This design was run with modified .lib files in place of the original ASAP7 PDK's. Gate delays, capacitances and power were changed (see the excerpt below), so these are not the results of the original ASAP7. The PDK's .lef, .gds and wire RC files are unchanged.

File: src/rtl/skid_pipe_reg.sv
// -----------------------------------------------------------------------------
// skid_pipe_reg
//   Two-entry skid pipeline register for a processor stage. Beats carry a
//   program counter, a payload and a bubble (nop) flag. The stage keeps FIFO
//   order across a head entry (driven on out_*) and a skid entry (catches the
//   beat that was in flight when downstream stalled). in_ready and out_valid
//   come from registered occupancy only, so out_ready has no combinational
//   path to in_ready.
//
// Parameters
//   DATA_W     payload width
//   PC_W       program-counter width
//
// Ports
//   clk        clock, all state updates on the rising edge
//   reset      synchronous active-high reset (highest priority)
//   in_valid   upstream beat present
//   in_ready   stage can take a beat this cycle
//   in_pc      pc of the incoming beat
//   in_data    payload of the incoming beat
//   in_nop     incoming beat is a bubble (payload forced to zero)
//   flush      discard every held beat and the beat on the input
//   out_valid  head beat present
//   out_ready  downstream takes the head beat this cycle
//   out_pc     pc of the head beat (zero when empty)
//   out_data   payload of the head beat (zero when empty)
//   out_nop    head beat is a bubble (zero when empty)
//   count      occupancy, 0..2
// -----------------------------------------------------------------------------
module skid_pipe_reg #(
    parameter int DATA_W = 32,
    parameter int PC_W   = 32
) (
    input  logic              clk,
    input  logic              reset,
    input  logic              in_valid,
    output logic              in_ready,
    input  logic [PC_W-1:0]   in_pc,
    input  logic [DATA_W-1:0] in_data,
    input  logic              in_nop,
    input  logic              flush,
    output logic              out_valid,
    input  logic              out_ready,
    output logic [PC_W-1:0]   out_pc,
    output logic [DATA_W-1:0] out_data,
    output logic              out_nop,
    output logic [1:0]        count
);

    // Stored entries and occupancy.
    logic [PC_W-1:0]   r_head_pc;
    logic [DATA_W-1:0] r_head_data;
    logic              r_head_nop;
    logic [PC_W-1:0]   r_skid_pc;
    logic [DATA_W-1:0] r_skid_data;
    logic              r_skid_nop;
    logic [1:0]        r_count;

    // Handshake decode.
    logic              w_accept;
    logic              w_emit;
    logic [DATA_W-1:0] w_in_data;

    // A full stage refuses input; the stage also refuses while held in reset
    // so nothing upstream believes a beat was taken during that cycle.
    assign in_ready  = ~reset & (r_count != 2'd2);
    assign out_valid = (r_count != 2'd0);
    assign count     = r_count;

    assign w_accept  = in_valid & in_ready;
    assign w_emit    = out_valid & out_ready;

    // Bubbles keep their pc for exception/debug tracking but never carry payload.
    assign w_in_data = in_nop ? '0 : in_data;

    // Outputs read as zero whenever no beat is present.
    assign out_pc   = out_valid ? r_head_pc   : '0;
    assign out_data = out_valid ? r_head_data : '0;
    assign out_nop  = out_valid ? r_head_nop  : 1'b0;

    // NOTE: sequential state uses non-blocking assignments only, so every
    // register samples the pre-edge value of every other register.
    // NOTE: both entries are cleared on reset and flush (not just the count),
    // so a stale beat can never leak onto out_* through a later decode bug.
    always_ff @(posedge clk) begin
        if (reset) begin
            r_count     <= 2'd0;
            r_head_pc   <= '0;
            r_head_data <= '0;
            r_head_nop  <= 1'b0;
            r_skid_pc   <= '0;
            r_skid_data <= '0;
            r_skid_nop  <= 1'b0;
        end else if (flush) begin
            // Any emit in this cycle counts as consumed; the input beat is dropped.
            r_count     <= 2'd0;
            r_head_pc   <= '0;
            r_head_data <= '0;
            r_head_nop  <= 1'b0;
            r_skid_pc   <= '0;
            r_skid_data <= '0;
            r_skid_nop  <= 1'b0;
        end else if (w_accept && w_emit) begin
            // Only reachable at count=1: the new beat replaces the departing
            // head directly, the skid entry stays empty and count is unchanged.
            r_head_pc   <= in_pc;
            r_head_data <= w_in_data;
            r_head_nop  <= in_nop;
        end else if (w_emit) begin
            r_count <= r_count - 2'd1;
            if (r_count == 2'd2) begin
                // Skid entry advances to head.
                r_head_pc   <= r_skid_pc;
                r_head_data <= r_skid_data;
                r_head_nop  <= r_skid_nop;
            end else begin
                r_head_pc   <= '0;
                r_head_data <= '0;
                r_head_nop  <= 1'b0;
            end
            r_skid_pc   <= '0;
            r_skid_data <= '0;
            r_skid_nop  <= 1'b0;
        end else if (w_accept) begin
            r_count <= r_count + 2'd1;
            if (r_count == 2'd0) begin
                r_head_pc   <= in_pc;
                r_head_data <= w_in_data;
                r_head_nop  <= in_nop;
            end else begin
                // Head is stalled: park the new beat behind it.
                r_skid_pc   <= in_pc;
                r_skid_data <= w_in_data;
                r_skid_nop  <= in_nop;
            end
        end
    end

endmodule

File: config.mk
export PLATFORM = asap7
export DESIGN_NAME = skid_pipe_reg
export DESIGN_NICKNAME = d
export VERILOG_FILES = /design/src/rtl/skid_pipe_reg.sv
export SDC_FILE = /design/constraint.sdc
export NUM_CORES = 1
export LEC_CHECK = 0
export BUFFER_PORTS_ARGS = -buffer_cell BUFx2_ASAP7_75t_R
export CAP_MARGIN = 10
export CORE_UTILIZATION = 35
export CORNER = TC
export DETAILED_ROUTE_END_ITERATION = 8
export GPL_TIMING_DRIVEN = 0
export SLEW_MARGIN = 40
export SYNTH_ARGS = -nofsm -noshare
export SYNTH_HDL_FRONTEND = slang
export SYNTH_SLANG_ARGS = --single-unit
export TC_NLDM_LIB_FILES = /design/modified/asap7sc7p5t_AO_RVT_TT_nldm_211120.lib /design/modified/asap7sc7p5t_INVBUF_RVT_TT_nldm_220122.lib /design/modified/asap7sc7p5t_OA_RVT_TT_nldm_211120.lib /design/modified/asap7sc7p5t_SIMPLE_RVT_TT_nldm_211120.lib /design/modified/asap7sc7p5t_SEQ_RVT_TT_nldm_220123.lib
File: constraint.sdc
# times in ps, capacitances in fF
create_clock -name clk -period 665 [get_ports clk]
set_clock_uncertainty 5 [all_clocks]
set_input_delay 33.25 -clock clk [delete_from_list [all_inputs] [get_ports clk]]
set_output_delay 33.25 -clock clk [all_outputs]
set_load 1 [all_outputs]
File: asap7_excerpts/config.mk
# From asap7/config.mk (excerpt)
# The design's config.mk overrides what is set with ?=.
export DONT_USE_CELLS          = *x1p*_ASAP7* *xp*_ASAP7*
export DONT_USE_CELLS          += SDF* ICG*
export IO_PLACER_H             ?= M4
export IO_PLACER_V             ?= M5
export MIN_ROUTING_LAYER       ?= M2
export MIN_CLK_ROUTING_LAYER   ?= M4
export MAX_ROUTING_LAYER       ?= M7
File: asap7_excerpts/tech.lef
# From asap7/lef/asap7_tech_1x_201209.lef (excerpt)
LAYER M2
  TYPE ROUTING ;
  DIRECTION HORIZONTAL ;
  WIDTH 0.018 ;
  PITCH 0.045 0.036 ;
END M2
LAYER M3
  TYPE ROUTING ;
  DIRECTION VERTICAL ;
  PITCH 0.036 ;
  WIDTH 0.018 ;
END M3
LAYER M4
  TYPE ROUTING ;
  DIRECTION HORIZONTAL ;
  PITCH 0.048 ;
  WIDTH 0.024 ;
END M4
LAYER M5
  TYPE ROUTING ;
  DIRECTION VERTICAL ;
  PITCH 0.048 ;
  WIDTH 0.024 ;
END M5
LAYER M6
  TYPE ROUTING ;
  DIRECTION HORIZONTAL ;
  PITCH 0.064 ;
  WIDTH 0.032 ;
END M6
LAYER M7
  TYPE ROUTING ;
  DIRECTION VERTICAL ;
  PITCH 0.064 ;
  WIDTH 0.032 ;
  TYPE ROUTING ;
  DIRECTION VERTICAL ;
END M7
# From asap7/lef/asap7sc7p5t_28_R_1x_220121a.lef (excerpt)
SITE asap7sc7p5t
  CLASS CORE ;
  SIZE 0.054 BY 0.270 ;
END asap7sc7p5t
File: asap7_excerpts/setRC.tcl
# From asap7/setRC.tcl (excerpt)
# kohm/um and fF/um, for estimates until the routed wires are extracted.
set_layer_rc -layer M2 -resistance 4.62311E-02 -capacitance 1.84542E-01
set_layer_rc -layer M3 -resistance 3.63251E-02 -capacitance 1.53955E-01
set_layer_rc -layer M4 -resistance 2.03083E-02 -capacitance 1.89434E-01
set_layer_rc -layer M5 -resistance 1.93005E-02 -capacitance 1.71593E-01
set_layer_rc -layer M6 -resistance 1.18619E-02 -capacitance 1.76146E-01
set_layer_rc -layer M7 -resistance 1.25311E-02 -capacitance 1.47030E-01
set_wire_rc -signal -resistance 3.23151E-02 -capacitance 1.73323E-01
set_wire_rc -clock -resistance 5.13971E-02 -capacitance 1.44549E-01
File: asap7_excerpts/modified/cells.lib
/* Modified .lib (not the original ASAP7 values) */
/* An excerpt, not the whole library; the values are the modified ones that the flow read. It holds,
   for a selection of cell families, the type with the most instances after synthesis of the first
   run. Some cells of the worst setup path after synthesis of the first run are included. Some of
   that path's arcs have their delay table, with only the index points near the path's slews and
   loads. Of an arc's conditions, only those that set its delay on the path are kept. The other
   tables are samples, cut to their first index points. Units and nominal conditions, the same in
   each file, are given once. Other cells, attributes and tables are omitted. */
/* /design/modified/asap7sc7p5t_AO_RVT_TT_nldm_211120.lib (modified) */
library (asap7sc7p5t_AO_RVT_TT_nldm_211120) {
  delay_model : table_lookup;
  capacitive_load_unit (1,ff);
  leakage_power_unit : "1pW";
  time_unit : "1ps";
  voltage_unit : "1V";
  input_threshold_pct_fall : 50;
  input_threshold_pct_rise : 50;
  nom_voltage : 0.7;
  output_threshold_pct_fall : 50;
  output_threshold_pct_rise : 50;
  slew_lower_threshold_pct_fall : 10;
  slew_lower_threshold_pct_rise : 10;
  slew_upper_threshold_pct_fall : 90;
  slew_upper_threshold_pct_rise : 90;
  lu_table_template (delay_template_7x7_x1) {
    variable_1 : input_net_transition;
    variable_2 : total_output_net_capacitance;
  }
  power_lut_template (power_template_7x7_x1) {
    variable_1 : input_transition_time;
    variable_2 : total_output_net_capacitance;
  }
  cell (AO32x1_ASAP7_75t_R) {
    area : 0.11664;
    leakage_power () {
      value : 84.4531;
    }
    pin (Y) {
      direction : output;
      function : "(A1 * A2 * A3) + (B1 * B2)";
      timing () {
        related_pin : "A1";
        timing_sense : positive_unate;
        timing_type : combinational;
        cell_rise (delay_template_7x7_x1) {
          index_1 ("5, 10, 20");
          index_2 ("0.72, 1.44");
          values ( \
            "25.9244, 30.224", \
            "27.4395, 31.802", \
            "31.0338, 35.3848" \
          );
        }
      }
      internal_power () {
        related_pin : "B2";
        when : "(!A1 * !A2 * !A3 * B1)";
        rise_power (power_template_7x7_x1) {
          index_1 ("5, 10");
          index_2 ("0.72, 1.44, 2.88");
          values ( \
            "0.11917, 0.123492, 0.127946", \
            "0.116242, 0.120515, 0.12508" \
          );
        }
      }
    }
    pin (A1) {
      direction : input;
      capacitance : 0.502399;
    }
    pin (A2) {
      direction : input;
      capacitance : 0.416872;
    }
    pin (A3) {
      direction : input;
      capacitance : 0.465327;
    }
    pin (B1) {
      direction : input;
      capacitance : 0.443051;
    }
    pin (B2) {
      direction : input;
      capacitance : 0.401133;
    }
  }
}
/* /design/modified/asap7sc7p5t_INVBUF_RVT_TT_nldm_220122.lib (modified) */
library (asap7sc7p5t_INVBUF_RVT_TT_nldm_211120) {
  lu_table_template (delay_template_7x7_x1) {
    variable_1 : input_net_transition;
    variable_2 : total_output_net_capacitance;
  }
  cell (BUFx2_ASAP7_75t_R) {
    area : 0.0729;
    leakage_power () {
      value : 102.319;
    }
    pin (Y) {
      direction : output;
      function : "A";
      timing () {
        related_pin : "A";
        timing_sense : positive_unate;
        timing_type : combinational;
        cell_rise (delay_template_7x7_x1) {
          index_1 ("20, 40, 80");
          index_2 ("2.88, 5.76, 11.52, 23.04");
          values ( \
            "25.7702, 31.8505, 43.4703, 66.5761", \
            "31.3504, 37.4941, 49.1637, 72.2102", \
            "38.8729, 45.0612, 56.7934, 79.8943" \
          );
        }
      }
    }
    pin (A) {
      direction : input;
      capacitance : 0.45948;
    }
  }
  cell (INVx1_ASAP7_75t_R) {
    area : 0.04374;
    leakage_power () {
      value : 59.8558;
    }
    pin (Y) {
      direction : output;
      function : "!A";
      timing () {
        related_pin : "A";
        timing_sense : negative_unate;
        timing_type : combinational;
        cell_rise (delay_template_7x7_x1) {
          index_1 ("5, 10, 20");
          index_2 ("0.72, 1.44");
          values ( \
            "5.38758, 7.67618", \
            "6.7855, 9.0604", \
            "9.0427, 11.9095" \
          );
        }
      }
    }
    pin (A) {
      direction : input;
      capacitance : 0.595131;
    }
  }
}
/* /design/modified/asap7sc7p5t_OA_RVT_TT_nldm_211120.lib (modified) */
library (asap7sc7p5t_OA_RVT_TT_nldm_211120) {
  lu_table_template (delay_template_7x7_x1) {
    variable_1 : input_net_transition;
    variable_2 : total_output_net_capacitance;
  }
  power_lut_template (power_template_7x7_x1) {
    variable_1 : input_transition_time;
    variable_2 : total_output_net_capacitance;
  }
  cell (OA211x2_ASAP7_75t_R) {
    area : 0.11664;
    leakage_power () {
      value : 163.199;
    }
    pin (Y) {
      direction : output;
      function : "(A1 * B * C) + (A2 * B * C)";
      timing () {
        related_pin : "B";
        timing_sense : positive_unate;
        timing_type : combinational;
        when : "(A1 * !A2 * C)";
        cell_rise (delay_template_7x7_x1) {
          index_1 ("5, 10");
          index_2 ("1.44, 2.88");
          values ( \
            "23.3872, 26.9944", \
            "24.4989, 28.1024" \
          );
        }
      }
      internal_power () {
        related_pin : "C";
        when : "(!A1 * A2 * B)";
        rise_power (power_template_7x7_x1) {
          index_1 ("5, 10, 20");
          index_2 ("1.44, 2.88, 5.76");
          values ( \
            "0.197047, 0.20352, 0.211789", \
            "0.194983, 0.201601, 0.210439", \
            "0.193513, 0.199624, 0.20793" \
          );
        }
      }
    }
    pin (A1) {
      direction : input;
      capacitance : 0.492973;
    }
    pin (A2) {
      direction : input;
      capacitance : 0.522077;
    }
    pin (B) {
      direction : input;
      capacitance : 0.39775;
    }
    pin (C) {
      direction : input;
      capacitance : 0.408499;
    }
  }
}
/* /design/modified/asap7sc7p5t_SIMPLE_RVT_TT_nldm_211120.lib (modified) */
library (asap7sc7p5t_SIMPLE_RVT_TT_nldm_211120) {
  lu_table_template (delay_template_7x7_x1) {
    variable_1 : input_net_transition;
    variable_2 : total_output_net_capacitance;
  }
  cell (AND2x2_ASAP7_75t_R) {
    area : 0.08748;
    leakage_power () {
      value : 140.799;
    }
    pin (Y) {
      direction : output;
      function : "(A * B)";
    }
    pin (A) {
      direction : input;
      capacitance : 0.43016;
    }
    pin (B) {
      direction : input;
      capacitance : 0.468427;
    }
  }
  cell (AND4x1_ASAP7_75t_R) {
    area : 0.10206;
    pin (Y) {
      direction : output;
      function : "(A * B * C * D)";
      timing () {
        related_pin : "A";
        timing_sense : positive_unate;
        timing_type : combinational;
        cell_rise (delay_template_7x7_x1) {
          index_1 ("40, 80");
          index_2 ("0.72, 1.44, 2.88, 5.76");
          values ( \
            "47.0095, 52.5902, 61.8779, 78.2609", \
            "56.5781, 62.1876, 71.6839, 88.4708" \
          );
        }
      }
    }
    pin (A) {
      direction : input;
      capacitance : 0.529212;
    }
    pin (B) {
      direction : input;
      capacitance : 0.491744;
    }
    pin (C) {
      direction : input;
      capacitance : 0.488881;
    }
    pin (D) {
      direction : input;
      capacitance : 0.505323;
    }
  }
  cell (NAND2x1_ASAP7_75t_R) {
    area : 0.08748;
    leakage_power () {
      value : 72.9884;
    }
    pin (Y) {
      direction : output;
      function : "(!A) + (!B)";
      timing () {
        related_pin : "A";
        timing_sense : negative_unate;
        timing_type : combinational;
        cell_rise (delay_template_7x7_x1) {
          index_1 ("5, 10");
          index_2 ("0.72, 1.44");
          values ( \
            "8.82053, 11.3401", \
            "10.2786, 12.8809" \
          );
        }
      }
    }
    pin (A) {
      direction : input;
      capacitance : 0.881263;
    }
    pin (B) {
      direction : input;
      capacitance : 0.881395;
    }
  }
  cell (NOR2x1_ASAP7_75t_R) {
    area : 0.08748;
    leakage_power () {
      value : 87.8072;
    }
    pin (Y) {
      direction : output;
      function : "(!A * !B)";
      timing () {
        related_pin : "A";
        timing_sense : negative_unate;
        timing_type : combinational;
        cell_rise (delay_template_7x7_x1) {
          index_1 ("5, 10, 20");
          index_2 ("0.72, 1.44");
          values ( \
            "7.50189, 9.76969", \
            "8.71725, 11.003", \
            "10.6469, 13.1903" \
          );
        }
      }
    }
    pin (A) {
      direction : input;
      capacitance : 0.771047;
    }
    pin (B) {
      direction : input;
      capacitance : 0.783229;
    }
  }
  cell (OR3x1_ASAP7_75t_R) {
    area : 0.08748;
    leakage_power () {
      value : 77.0535;
    }
    pin (Y) {
      direction : output;
      function : "(A) + (B) + (C)";
      timing () {
        related_pin : "C";
        timing_sense : positive_unate;
        timing_type : combinational;
        cell_rise (delay_template_7x7_x1) {
          index_1 ("20, 40, 80");
          index_2 ("0.72, 1.44");
          values ( \
            "23.3669, 27.1501", \
            "28.8469, 32.6801", \
            "36.2096, 40.0929" \
          );
        }
      }
    }
    pin (A) {
      direction : input;
      capacitance : 0.603339;
    }
    pin (B) {
      direction : input;
      capacitance : 0.564123;
    }
    pin (C) {
      direction : input;
      capacitance : 0.564415;
    }
  }
  cell (XNOR2x2_ASAP7_75t_R) {
    area : 0.16038;
    leakage_power () {
      value : 177.403;
    }
    pin (Y) {
      direction : output;
      function : "(A * B) + (!A * !B)";
      timing () {
        related_pin : "A";
        timing_sense : positive_unate;
        timing_type : combinational;
        when : "B";
        cell_rise (delay_template_7x7_x1) {
          index_1 ("5, 10, 20");
          index_2 ("1.44, 2.88");
          values ( \
            "21.8972, 25.5927", \
            "23.0518, 26.7467", \
            "25.2998, 28.9825" \
          );
        }
      }
    }
    pin (A) {
      direction : input;
      capacitance : 0.836483;
    }
    pin (B) {
      direction : input;
      capacitance : 0.808699;
    }
  }
}
/* /design/modified/asap7sc7p5t_SEQ_RVT_TT_nldm_220123.lib (modified) */
library (asap7sc7p5t_SEQ_RVT_TT_nldm_220123) {
  lu_table_template (delay_template_7x7) {
    variable_1 : input_net_transition;
    variable_2 : total_output_net_capacitance;
  }
  power_lut_template (passive_power_template_7x1) {
    variable_1 : input_transition_time;
  }
  cell (DFFHQNx1_ASAP7_75t_R) {
    area : 0.2916;
    leakage_power () {
      value : 158.519;
    }
    pin (QN) {
      direction : output;
      function : "IQN";
      timing () {
        related_pin : "CLK";
        timing_sense : non_unate;
        timing_type : rising_edge;
        cell_rise (delay_template_7x7) {
          index_1 ("5, 10, 20");
          index_2 ("2.88, 5.76");
          values ( \
            "63.8735, 78.1127", \
            "65.7277, 79.965", \
            "69.2147, 83.453" \
          );
        }
      }
    }
    pin (CLK) {
      direction : input;
      capacitance : 0.337063;
      internal_power () {
        when : "(!D * !QN)";
        fall_power (passive_power_template_7x1) {
          index_1 ("5, 10");
          values ( \
            "0.751726, 0.747231" \
          );
        }
      }
    }
    pin (D) {
      direction : input;
      capacitance : 0.396764;
    }
    ff (IQN,IQNN) {
      clocked_on : "CLK";
      next_state : "!D";
    }
  }
}
# results with the modified .lib
Word level (Yosys, flattened, before mapping)

Index checks and enable logic that the tools add are counted.

Bits in registers: 132
Input port bits: 70
Output and inout port bits: 69
Logic and storage cells: 57

Add/subtract/negate cells: 2
Equal/unequal tests: 3
Muxes and demuxes: 30
Bitwise operators: 5
Reduce and logical (&&, ||, !) cells: 10

Operators with widths:

| cell                | number |
|---|---|
| $mux 32             | 19 |
| $mux 1              | 9 |
| $reduce_bool 3->1   | 2 |
| $mux 2              | 2 |
| $ne 2x2->1 const B  | 2 |
| $reduce_and 2->1    | 2 |
| $reduce_bool 2->1   | 2 |
| $and 1x1->1         | 3 |
| $reduce_and 3->1    | 1 |
| $add 2x1->2 const B | 1 |
| $eq 2x2->1 const B  | 1 |
| $logic_not 2->1     | 1 |
| $not 1->1           | 2 |
| $reduce_or 2->1     | 1 |
| $sub 2x1->2 const B | 1 |
| $logic_and 1x1->1   | 1 |

Logic depth before layout (Yosys ltp)

Gate-level depths: netlist of the first run.

Word-level depth: 6
Gate-level depth with buffers: 7
Mapped depth without buffers: 4

Worst setup path before layout of the first run

OpenSTA, ideal clock, no wires.

Kind: register -> register
Start: register r_count[1], in the netlist count[1]
End: register r_head_data[10]
Library setup time: 18.7 ps
Data arrival time: 244.2 ps
Data required time: 641.3 ps
Setup slack: 397.1 ps
Stages on the path, launching flop included: 6
Path buffers: 2
Period minus slack after synthesis: 267.9 ps
Cells stage by stage: DFFHQNx1 -> AND4x1 -> BUFx2 -> BUFx2 -> OR3x1 -> OA211x2

Longest elaborated chain between the ends: 6
Elaborated cells between the ends (all ways): 14
Those cells by class: eq/ne (2); mux (3); bitwise (3); reduce/logical (6)

RTL lines:

| what                               | RTL line | RTL |
|---|---|---|
| start: declaration                 | 57       | `logic [1:0] r_count;` |
| start signal: assignment           | 110      | `r_count <= r_count - 2'd1;` |
| start signal: assignment           | 125      | `r_count <= r_count + 2'd1;` |
| $ne 2x2->1                         | 66       | `assign in_ready = ~reset & (r_count != 2'd2);` |
| $and 1x1->1                        | 66       |  |
| $and 1x1->1                        | 70       | `assign w_accept = in_valid & in_ready;` |
| $logic_and 1x1->1                  | 103      | `end else if (w_accept && w_emit) begin` |
| $reduce_bool 3->1 (no source line) | n/a      |  |
| $reduce_and 2->1 (no source line)  | n/a      |  |
| end signal: assignment             | 107      | `r_head_data <= w_in_data;` |
| end signal: assignment             | 114      | `r_head_data <= r_skid_data;` |
| end signal: assignment             | 128      | `r_head_data <= w_in_data;` |
| end: declaration                   | 52       | `logic [DATA_W-1:0] r_head_data;` |

Several ways; a longest one is shown, not always the timed one.
A chain may end at the register's enable or synchronous reset.

Final worst setup path of the first run

Start: register r_count[1], in the netlist count[1]
End: output port out_data[28]

Longest elaborated chain between the ends: 2

RTL lines:

| what              | RTL line | RTL |
|---|---|---|
| $reduce_bool 2->1 | 67       | `assign out_valid = (r_count != 2'd0);` |
| $mux 32           | 78       | `assign out_data = out_valid ? r_head_data : '0;` |
| end: declaration  | 45       | `output logic [DATA_W-1:0] out_data,` |

Every way passes these cells.

Use of the excerpt's cells after synthesis of the first run

Instances and area:

| cell                         | number | area (µm²) |
|---|---|---|
| INVx1                        | 136    | 5.949 |
| DFFHQNx1                     | 132    | 38.491 |
| OA211x2                      | 99     | 11.547 |
| BUFx2                        | 76     | 5.540 |
| AND2x2                       | 71     | 6.211 |
| OR3x1                        | 66     | 5.774 |
| AO32x1                       | 65     | 7.582 |
| NOR2x1                       | 3      | 0.262 |
| NAND2x1                      | 2      | 0.175 |
| XNOR2x2                      | 1      | 0.160 |
| AND4x1                       | 1      | 0.102 |
| types not in the excerpt (9) | 118    | 14.974 |
| all cells                    | 770    | 96.767 |

Cell delays on the worst setup path before layout of the first run

OpenSTA, ideal clock, no wires.

Kind: register -> register
Clock arrival at the launching flip-flop: 0.0 ps

Arcs:

| cell     | timing arc | edge in and out | input slew (ps) | load (fF) | arc delay (ps) | output arrival (ps) |
|---|---|---|---|---|---|---|
| DFFHQNx1 | CLK->QN    | rise->rise      | 0.0             | 3.56      | 65.4           | 65.4 |
| AND4x1   | A->Y       | rise->rise      | 45.7            | 1.84      | 56.5           | 121.9 |
| BUFx2    | A->Y       | rise->rise      | 33.0            | 4.68      | 33.2           | 155.2 |
| BUFx2    | A->Y       | rise->rise      | 25.0            | 8.86      | 39.5           | 194.7 |
| OR3x1    | C->Y       | rise->rise      | 42.8            | 0.40      | 27.6           | 222.3 |
| OA211x2  | B->Y       | rise->rise      | 9.8             | 0.40      | 21.8           | 244.2 |

Data arrival time: 244.2 ps
Data required time: 641.3 ps
Setup slack: 397.1 ps

# results with the modified .lib
==> impl_metrics.ini, run 1 <==
[outcome]
status = complete, no violations

[finish]
mostFrequentLayoutCell = BUFx2
n_fill_cell = 1512
postLayoutCellArea_sq_um = 125
final_cell_mix = BUFx2 (346), INVx1 (136), DFFHQNx1 (132), OA211x2 (99), AND2x2 (71)
syn_to_final_growth_pct = 29.6
layout-drive-gt1-share_pct = 55.6
num_antenna_cells = 0
final_core_util_pct = 45.9
nNetsFinal = 1129

[die]
core_area_sq_um = 273
die_w_um = 18.6
dieArea_sq_um = 347
die_h_um = 18.6
num_rows = 61
io_pins = 139
initial_core_util_pct = 35.4

[cts]
cts.sinks = 132
clockBufferDepth = 2
clk_latency_ps = 81
clockRootBuffer = BUFx4
cts_inserted_buffers = 17
ctsHoldBuffers = 134
cts_resized = 0
cts_setup_buffers = 0
clk_pin_slew_ps = 14
cts_tree = built
htreeDepth = 4

[sta]
finalCriticalPeriod_ps = 368
fin_hold_ws_ps = 6.13
setup_tns_ps = 0
rsz0062_at_grt = no
slew_violations = 0
setup_viol = 0
worstMarginPinSlew_ps = 73.0
final-hold-violation-count = 0
relSlewSlack_pct = 77.2
finalCritPeriodShare_pct = 55.4
fmax_mhz = 2720

[synthesis]
synth_fa_ha_area_share_pct = 0
synth_compound_gate_area_share_pct = 33.5
synth.area.top_cells = DFFHQNx1 (40%), OA211x2 (12%), OAI22x1 (9.8%), AO32x1 (7.8%), AND2x2 (6.4%)
seq_area_frac_synth_pct = 39.8
synth_comb_area_leader = compound AO/OA/AOI/OAI gates
yosys.area_share.simple_pct = 13.2
yosysWarnings = 1
netlist.area_leader.share_pct = 39.8
async_reset_ff_share_pct = 0
synth_area_leader_cell = DFFHQNx1
synth_nets = 840
syn_area_sq_um = 96.8
avgSynthCellArea_sq_um = 0.126
synthCells = 770
synth-seq-cells = 132
synth_cell_type_count = 20
synth-xor-area-share_pct = 0.166
ys.flop_type = DFFHQNx1

[detailed_routing]
wl_m4_um = 224
first_iter_violations = 275
avgRoutedWirePerCell_um = 2.16
routed_wl_mm = 2.58
final_antenna_net_count = 0
drc_errors = 0
top_layer = M5
m2Wirelength_mm = 1.07
viasPerCell = 6.93
via_count = 8266
first_pass_iters = 4
dr_wl_m3_mm = 1.21

[power]
p_int_mw = 0.574
clkPwrFrac_pct = 39.3
seq_power_share_pct = 46.1
switchingPower_mw = 0.125
total_power_mw = 0.699
power_density_mw_per_mm2 = 5570
peakVddDrop_v = 0.00234
power.share.switching_pct = 17.9
pwr-share-comb_pct = 14.6
p_leak_nw = 102

[hold_path]
hold_depth = 4
min_path_type = in -> reg
min_to = r_head_pc[29]
min_from = in_pc[29]

[global_routing]
grt-ovfl-total = 0
grt_usage_pct = 8.96
grt_max_degree = 17
grt_pass1_wl_mm = 3.94
grt_pass1_vias = 7794

[setup_path]
cp-start-kind = register
end_kind = output pin
r2r_cells = 5
critPathKind = reg -> out
cp.required_ps = 627
rr_startpoint = count[1]
r2r_end = r_head_data[12]
reg2reg_slack_ps = 352
worst-path-max-fanout = 10
worstPathArrival_ps = 330

[place]
postPlaceCellArea_sq_um = 110
place.gp.congestion = 0.543
hpwl_mm = 1.77
port_buffers = 136

[job]
maxCapViolations = 0
cells by family (layout without fill, tap and decap cells):
kind of cell | after synthesis | count (layout)
flip-flops | 132 | 132
AND/OR/NAND/NOR | 146 | 146
AO/OA/AOI/OAI | 266 | 266
XOR/XNOR | 1 | 1
buffers and inverters | 225 | 526
worst max path at each step:
stage,start,end,slack [ps],cells past startpoint
after global routing,count[1],out_data[28],280,5
final,count[1],out_data[28],297,5
after CTS,count[1],out_data[28],293,5
after detailed placement,count[1],r_head_data[13],355,5
after global placement,count[1],r_head_data[10],355,5
after floorplan,count[1],r_head_data[10],397,5
metrics by stage:
step                cells  setup slack, ps
finish               1193              297
global route         1193              280
CTS                  1193              293
detailed placement   1028              355
global placement     1028              355
floorplan             770              397
power by group through the flow:
stage	sequential, mW	clock (mW)	combinational (mW)
detailed placement	0.331	0	0.0867
floorplan	0.331	0	0.0660
global route	0.322	0.284	0.107
CTS	0.322	0.276	0.102
global placement	0.331	0	0.0868
finish	0.322	0.274	0.102
sequential cells by signal, summed over array words and instances (netlist names):
name,flops
count,2
r_head_data,32
r_head_nop,1
r_head_pc,32
r_skid_data,32
r_skid_nop,1
r_skid_pc,32
layer usage:
layer	vias up	GRT usage (%)
M1	3306	-
M2	4419	21.0
M3	447	17.8
M4	94	2.98
M5	0	2.00
M6	0	0
M7	-	0
Yosys cell counts (2+ instances only):
master    instances
AND3x1            3
NOR2x1            3
INVx1           136
NAND2x1           2
AND2x2           71
BUFx2            76
OA21x2           35
BUFx3             6
OAI22x1          65
OR3x1            66
OA211x2          99
BUFx6f            5
AO32x1           65
DFFHQNx1        132
worst max-delay path, cell delays in order, from the launching register on:
cell and delay (ps):
DFFHQNx1 73, NAND2x1 33, BUFx2 44, BUFx2 40
AND2x2 35, BUFx2 19
layout make-up:
class / instances / area (sq um) / area share, %
repair buffers: 270 / 19.7 / 15.7
multi-input cells: 413 / 45.4 / 36.2
clock buffers: 23 / 4.86 / 3.87
clock inverters: 8 / 0.525 / 0.419
plain buffers: 88 / 6.91 / 5.51
flip-flops and latches: 132 / 38.5 / 30.7
inverters: 137 / 6.01 / 4.79
well taps: 122 / 3.56 / 2.84
Power figures use the tool's default switching activity.
==> inputs of run 2 (changes only) <==
- ABC_AREA: unset -> 1
- clock period: 665 -> 380 ps (I/O delays scaled with it)
# results with the modified .lib
==> impl_metrics.ini, run 2 <==
[die]
dieArea_sq_um = 442
initial_core_util_pct = 35.4
core_area_sq_um = 358
io_pins = 139
die_w_um = 21.0
num_rows = 70
die_h_um = 21.0

[power]
p_leak_nw = 112
power_density_mw_per_mm2 = 8250
p_int_mw = 1.03
switchingPower_mw = 0.279
seq_power_share_pct = 43.7
peakVddDrop_v = 0.00312
total_power_mw = 1.31
clkPwrFrac_pct = 37.8
power.share.switching_pct = 21.3
pwr-share-comb_pct = 18.5

[job]
maxCapViolations = 0

[synthesis]
synthCells = 1026
synth_common_cells = NOR2x1 (395), NOR3x1 (137), DFFHQNx1 (132)
synth_cell_type_count = 19
avgSynthCellArea_sq_um = 0.123
async_reset_ff_share_pct = 0
synth_area_leader_cell = DFFHQNx1
netlist.area_leader.share_pct = 30.4
syn_area_sq_um = 127
synth_nets = 1096
yosys.cell_count.top_type = NOR2x1
yosysWarnings = 1
ys.flop_type = DFFHQNx1
seq_area_frac_synth_pct = 30.4
synth-seq-cells = 132
synth.area.top_cells = DFFHQNx1 (30%), NOR2x1 (27%), NOR3x1 (17%), OAI21x1 (6.2%), INVx1 (3.7%)

[setup_path]
cp-start-kind = register
cp.required_ps = 356
worstPathArrival_ps = 331
end_kind = output pin
worst-path-max-fanout = 10
critPathKind = reg -> out

[finish]
layout-drive-gt1-share_pct = 33.9
num_antenna_cells = 0
nNetsFinal = 1427
n_fill_cell = 1869
final_core_util_pct = 44.4
syn_to_final_growth_pct = 25.5
final_cell_mix = NOR2x1 (395), BUFx2 (368), NOR3x1 (137), DFFHQNx1 (132), INVx1 (107)
mostFrequentLayoutCell = NOR2x1

[global_routing]
grt_pass1_wl_mm = 4.53
grt-ovfl-total = 0
grt_usage_pct = 8.25
grt_pass1_vias = 8918
grt_max_degree = 17

[cts]
cts_inserted_buffers = 17
clk_pin_slew_ps = 14
cts_resized = 0
clockBufferDepth = 2
cts_tree = built
htreeDepth = 4
clockRootBuffer = BUFx4
cts.sinks = 132
clk_latency_ps = 82

[sta]
fmax_mhz = 2820
rsz0062_at_grt = no
setup_tns_ps = 0
fin_hold_ws_ps = 3.44
finalCritPeriodShare_pct = 93.5
finalCriticalPeriod_ps = 355
worstMarginPinSlew_ps = 81.4
final-hold-violation-count = 0
final.setup.worst_slack_ps = 24.8
relSlewSlack_pct = 74.6
setup_viol = 0
slew_violations = 0

[place]
hpwl_mm = 2.06
preCtsSetupSlack_ps = 85.2
place.gp.congestion = 0.544
port_buffers = 138

[detailed_routing]
avgRoutedWirePerCell_um = 1.93
via_count = 9115
first_pass_iters = 4
final_antenna_net_count = 0
drc_errors = 0
routed_wl_mm = 2.91
viasPerCell = 6.04
first_iter_violations = 59

[outcome]
status = complete, no violations

[hold_path]
min_path_type = in -> reg
-- run 2: cell types whose count changed after synthesis, sizes merged, moves of 65 or more --
cell   before  now
OA211      99    0
NOR2        3  400
NOR3        0  137
OR3        66    0
OAI21       0   67
AND2       71    0
AO32       65    0
-- run 2: kinds of logic after synthesis --
logic type	synth area share, %
flops	30.4
buf+inv	9.68
compound gates	9.91
simple gates	49.9
xor+xnor	0.127
-- run 2: path summary, 6_finish.rpt --
check	start	to	slack, ps	cells after the start
worst max register to register	count[1]	r_head_pc[0]	76	11
worst max-delay path	count[1]	out_nop	25	6
worst min register to register	r_skid_data[17]	r_skid_data[17]	57	3
worst min-delay path	in_pc[17]	r_skid_pc[17]	3	7
-- run 2: layer usage --
metal / routed length [um] / GRT usage (%) / vias up
M1: - / - / 3829
M2: 1240 / 19.2 / 4845
M3: 1400 / 16.6 / 354
M4: 197 / 2.24 / 87
M5: 83 / 2.16 / 0
M6: 0 / 0 / 0
M7: 0 / 0 / -
-- run 2: critical path: stages, from the launching register on --
cell	delay, ps
DFFHQNx1	75
INVx3	15
NOR2x2	21
BUFx2	43
BUFx2	51
NOR2x1	19
BUFx2	24
-- run 2: cell type report --
type	count	area [sq um]	area share, %
clock buffer	26	5.21	3.27
multi-input combinational	706	75.9	47.8
inverter	110	4.88	3.07
timing repair buffer	312	22.7	14.3
tap	140	4.08	2.57
clock inverter	4	0.262	0.165
sequential	132	38.5	24.2
buffer	78	7.38	4.64
-- run 2: repair_timing --
item,CTS,global route
hold buffers,174,0
setup endpoints to repair,0,0
hold endpoints to repair,130,0
setup buffers,0,0
-- run 2: stage by stage --
stage / cell area [sq um] / instances
CTS: 159 / 1508
finish: 159 / 1508
global route: 159 / 1508
detailed placement: 141 / 1304
floorplan: 127 / 1026
global placement: 141 / 1304
-- run 2: power by group through the flow --
stage                     sequential, mW  combinational (mW)  clock (mW)
after global placement             0.589               0.209           0
after global routing               0.573               0.255       0.517
after floorplan                    0.588               0.165           0
after detailed placement           0.589               0.210           0
final                              0.573               0.243       0.496
after CTS                          0.573               0.245       0.503
==> inputs of run 3 (changes only) <==
- CORE_UTILIZATION: 35 -> 63
- PLACE_DENSITY: unset -> 0.88
- clock period: 380 -> 430 ps (I/O delays scaled with it)
# results with the modified .lib
==> impl_metrics.ini, run 3 (synthesis gave the netlist of run 2 again) <==
[outcome]
status = complete, no violations

[sta]
slew_violations = 0
final-hold-violation-count = 0
worstMarginPinSlew_ps = 77.2
relSlewSlack_pct = 75.9
final.setup.worst_slack_ps = 73.5
finalCritPeriodShare_pct = 82.9
setup_viol = 0
finalCriticalPeriod_ps = 357
rsz0062_at_grt = no
fmax_mhz = 2800
setup_tns_ps = 0

[finish]
final_cell_mix = NOR2x1 (395), BUFx2 (359), NOR3x1 (137), DFFHQNx1 (132), INVx1 (107)
mostFrequentLayoutCell = NOR2x1
layout-drive-gt1-share_pct = 33.5
syn_to_final_growth_pct = 23.7
nNetsFinal = 1417
num_antenna_cells = 0

[setup_path]
cp.required_ps = 404
crit_start = count[1]
r2r_cells = 10
cp-start-kind = register
reg2reg_slack_ps = 137
r2r_end = r_head_pc[7]
path_cells = INVx3, NOR2x2, BUFx2, BUFx2, NOR2x1, BUFx2
worst-path-max-fanout = 10
worstPathArrival_ps = 330
cpPeakStageDelay_ps = 77
cp_slowest_cell = DFFHQNx1
crit_top_cell = BUFx2
endpoint = out_pc[0]
rr_startpoint = count[1]
critPathKind = reg -> out
end_kind = output pin

[cts]
cts_resized = 0
clockRootBuffer = BUFx4
clk_pin_slew_ps = 13
cts.sinks = 132
htreeDepth = 4
cts_tree = built
clockBufferDepth = 2
clk_latency_ps = 79
cts_inserted_buffers = 17
cts_setup_buffers = 0

[global_routing]
grt_usage_pct = 12.7
grt_max_degree = 17
grt_pass1_vias = 9183
grt-ovfl-total = 0
grt_pass1_wl_mm = 4.36

[die]
die_h_um = 16.2
dieArea_sq_um = 262
initial_core_util_pct = 63.8
core_area_sq_um = 199
io_pins = 139
die_w_um = 16.2
num_rows = 52

[detailed_routing]
first_pass_iters = 3
first_iter_violations = 134
drc_errors = 0
final_antenna_net_count = 0
wl_m4_um = 257
avgRoutedWirePerCell_um = 1.83
dr_wl_m3_mm = 1.32
m2Wirelength_mm = 1.00
viasPerCell = 6.42
via_count = 9398
routed_wl_mm = 2.68

[power]
power_density_mw_per_mm2 = 7050
peakVddDrop_v = 0.00363
total_power_mw = 1.11
p_leak_nw = 111

[job]
maxCapViolations = 0

[place]
port_buffers = 138
hpwl_mm = 1.78
place.gp.congestion = 0.559
preCtsSetupSlack_ps = 140

[hold_path]
min_path_type = in -> reg
run 3: worst min-delay path by stage:
| stage | from | end | cells after the start | slack, ps |
|---|---|---|---|---|
| finish | in_pc[28] | r_head_pc[28] | 7 | 1 |
| global route | in_pc[8] | r_skid_pc[8] | 7 | 0.4 |
| CTS | in_pc[26] | r_head_pc[26] | 7 | 0.008 |
| detailed placement | in_pc[5] | r_head_pc[5] | 5 | 49 |
| global placement | in_pc[5] | r_head_pc[5] | 5 | 49 |
| floorplan | in_pc[0] | r_head_pc[0] | 4 | 31 |
run 3: layout make-up:
class | count | area, sq um
Multi-Input combinational cell | 706 | 75.9
Clock buffer | 26 | 4.55
Inverter | 110 | 4.88
Buffer | 78 | 7.38
Sequential cell | 132 | 38.5
Timing Repair Buffer | 302 | 22.0
Tap cell | 104 | 3.03
Fill cell | 910 | 42.0
Clock inverter | 6 | 0.379
run 3: critical path: cells and delay by family, from the launching register on:
| kind | cells | cell delay [ps] |
|---|---|---|
| flip-flops | 1 | 77 |
| buffers and inverters | 4 | 131 |
| AND/OR/NAND/NOR | 2 | 39 |
run 3: power by group:
part / switching, mW / internal, mW / leakage, nW / total, mW
Clock: 0.119 / 0.266 / 5.34 / 0.385
Sequential: 0.00664 / 0.501 / 20.1 / 0.507
Combinational: 0.114 / 0.0985 / 85.7 / 0.213
Total: 0.240 / 0.865 / 111 / 1.11
run 3: per-layer routing:
layer  part of all wire [%]  track usage [%]  vias up
M1                        -                -     3811
M2                       37             28.5     4953
M3                       49             26.6      529
M4                      9.6             3.12      105
M5                      3.6             3.65        0
M6                        0                0        0
M7                        0                0        -
run 3: what timing repair did:
action,CTS,global route
hold buffers,160,4
setup endpoints to repair,0,0
hold endpoints to repair,129,4
run 3: through the flow:
stage / std cells / area (sq um) / utilization [%] / hold slack [ps]
3_5_place_dp: 1268 / 140 / 70.4 / 49.0
2_1_floorplan: 1026 / 127 / - / 30.6
4_1_cts: 1460 / 156 / 78.7 / 0.00779
3_3_place_gp: 1268 / 140 / 70.4 / 48.7
6_report: 1464 / 157 / 78.9 / 1.41
5_1_grt: 1464 / 157 / 78.9 / 0.384
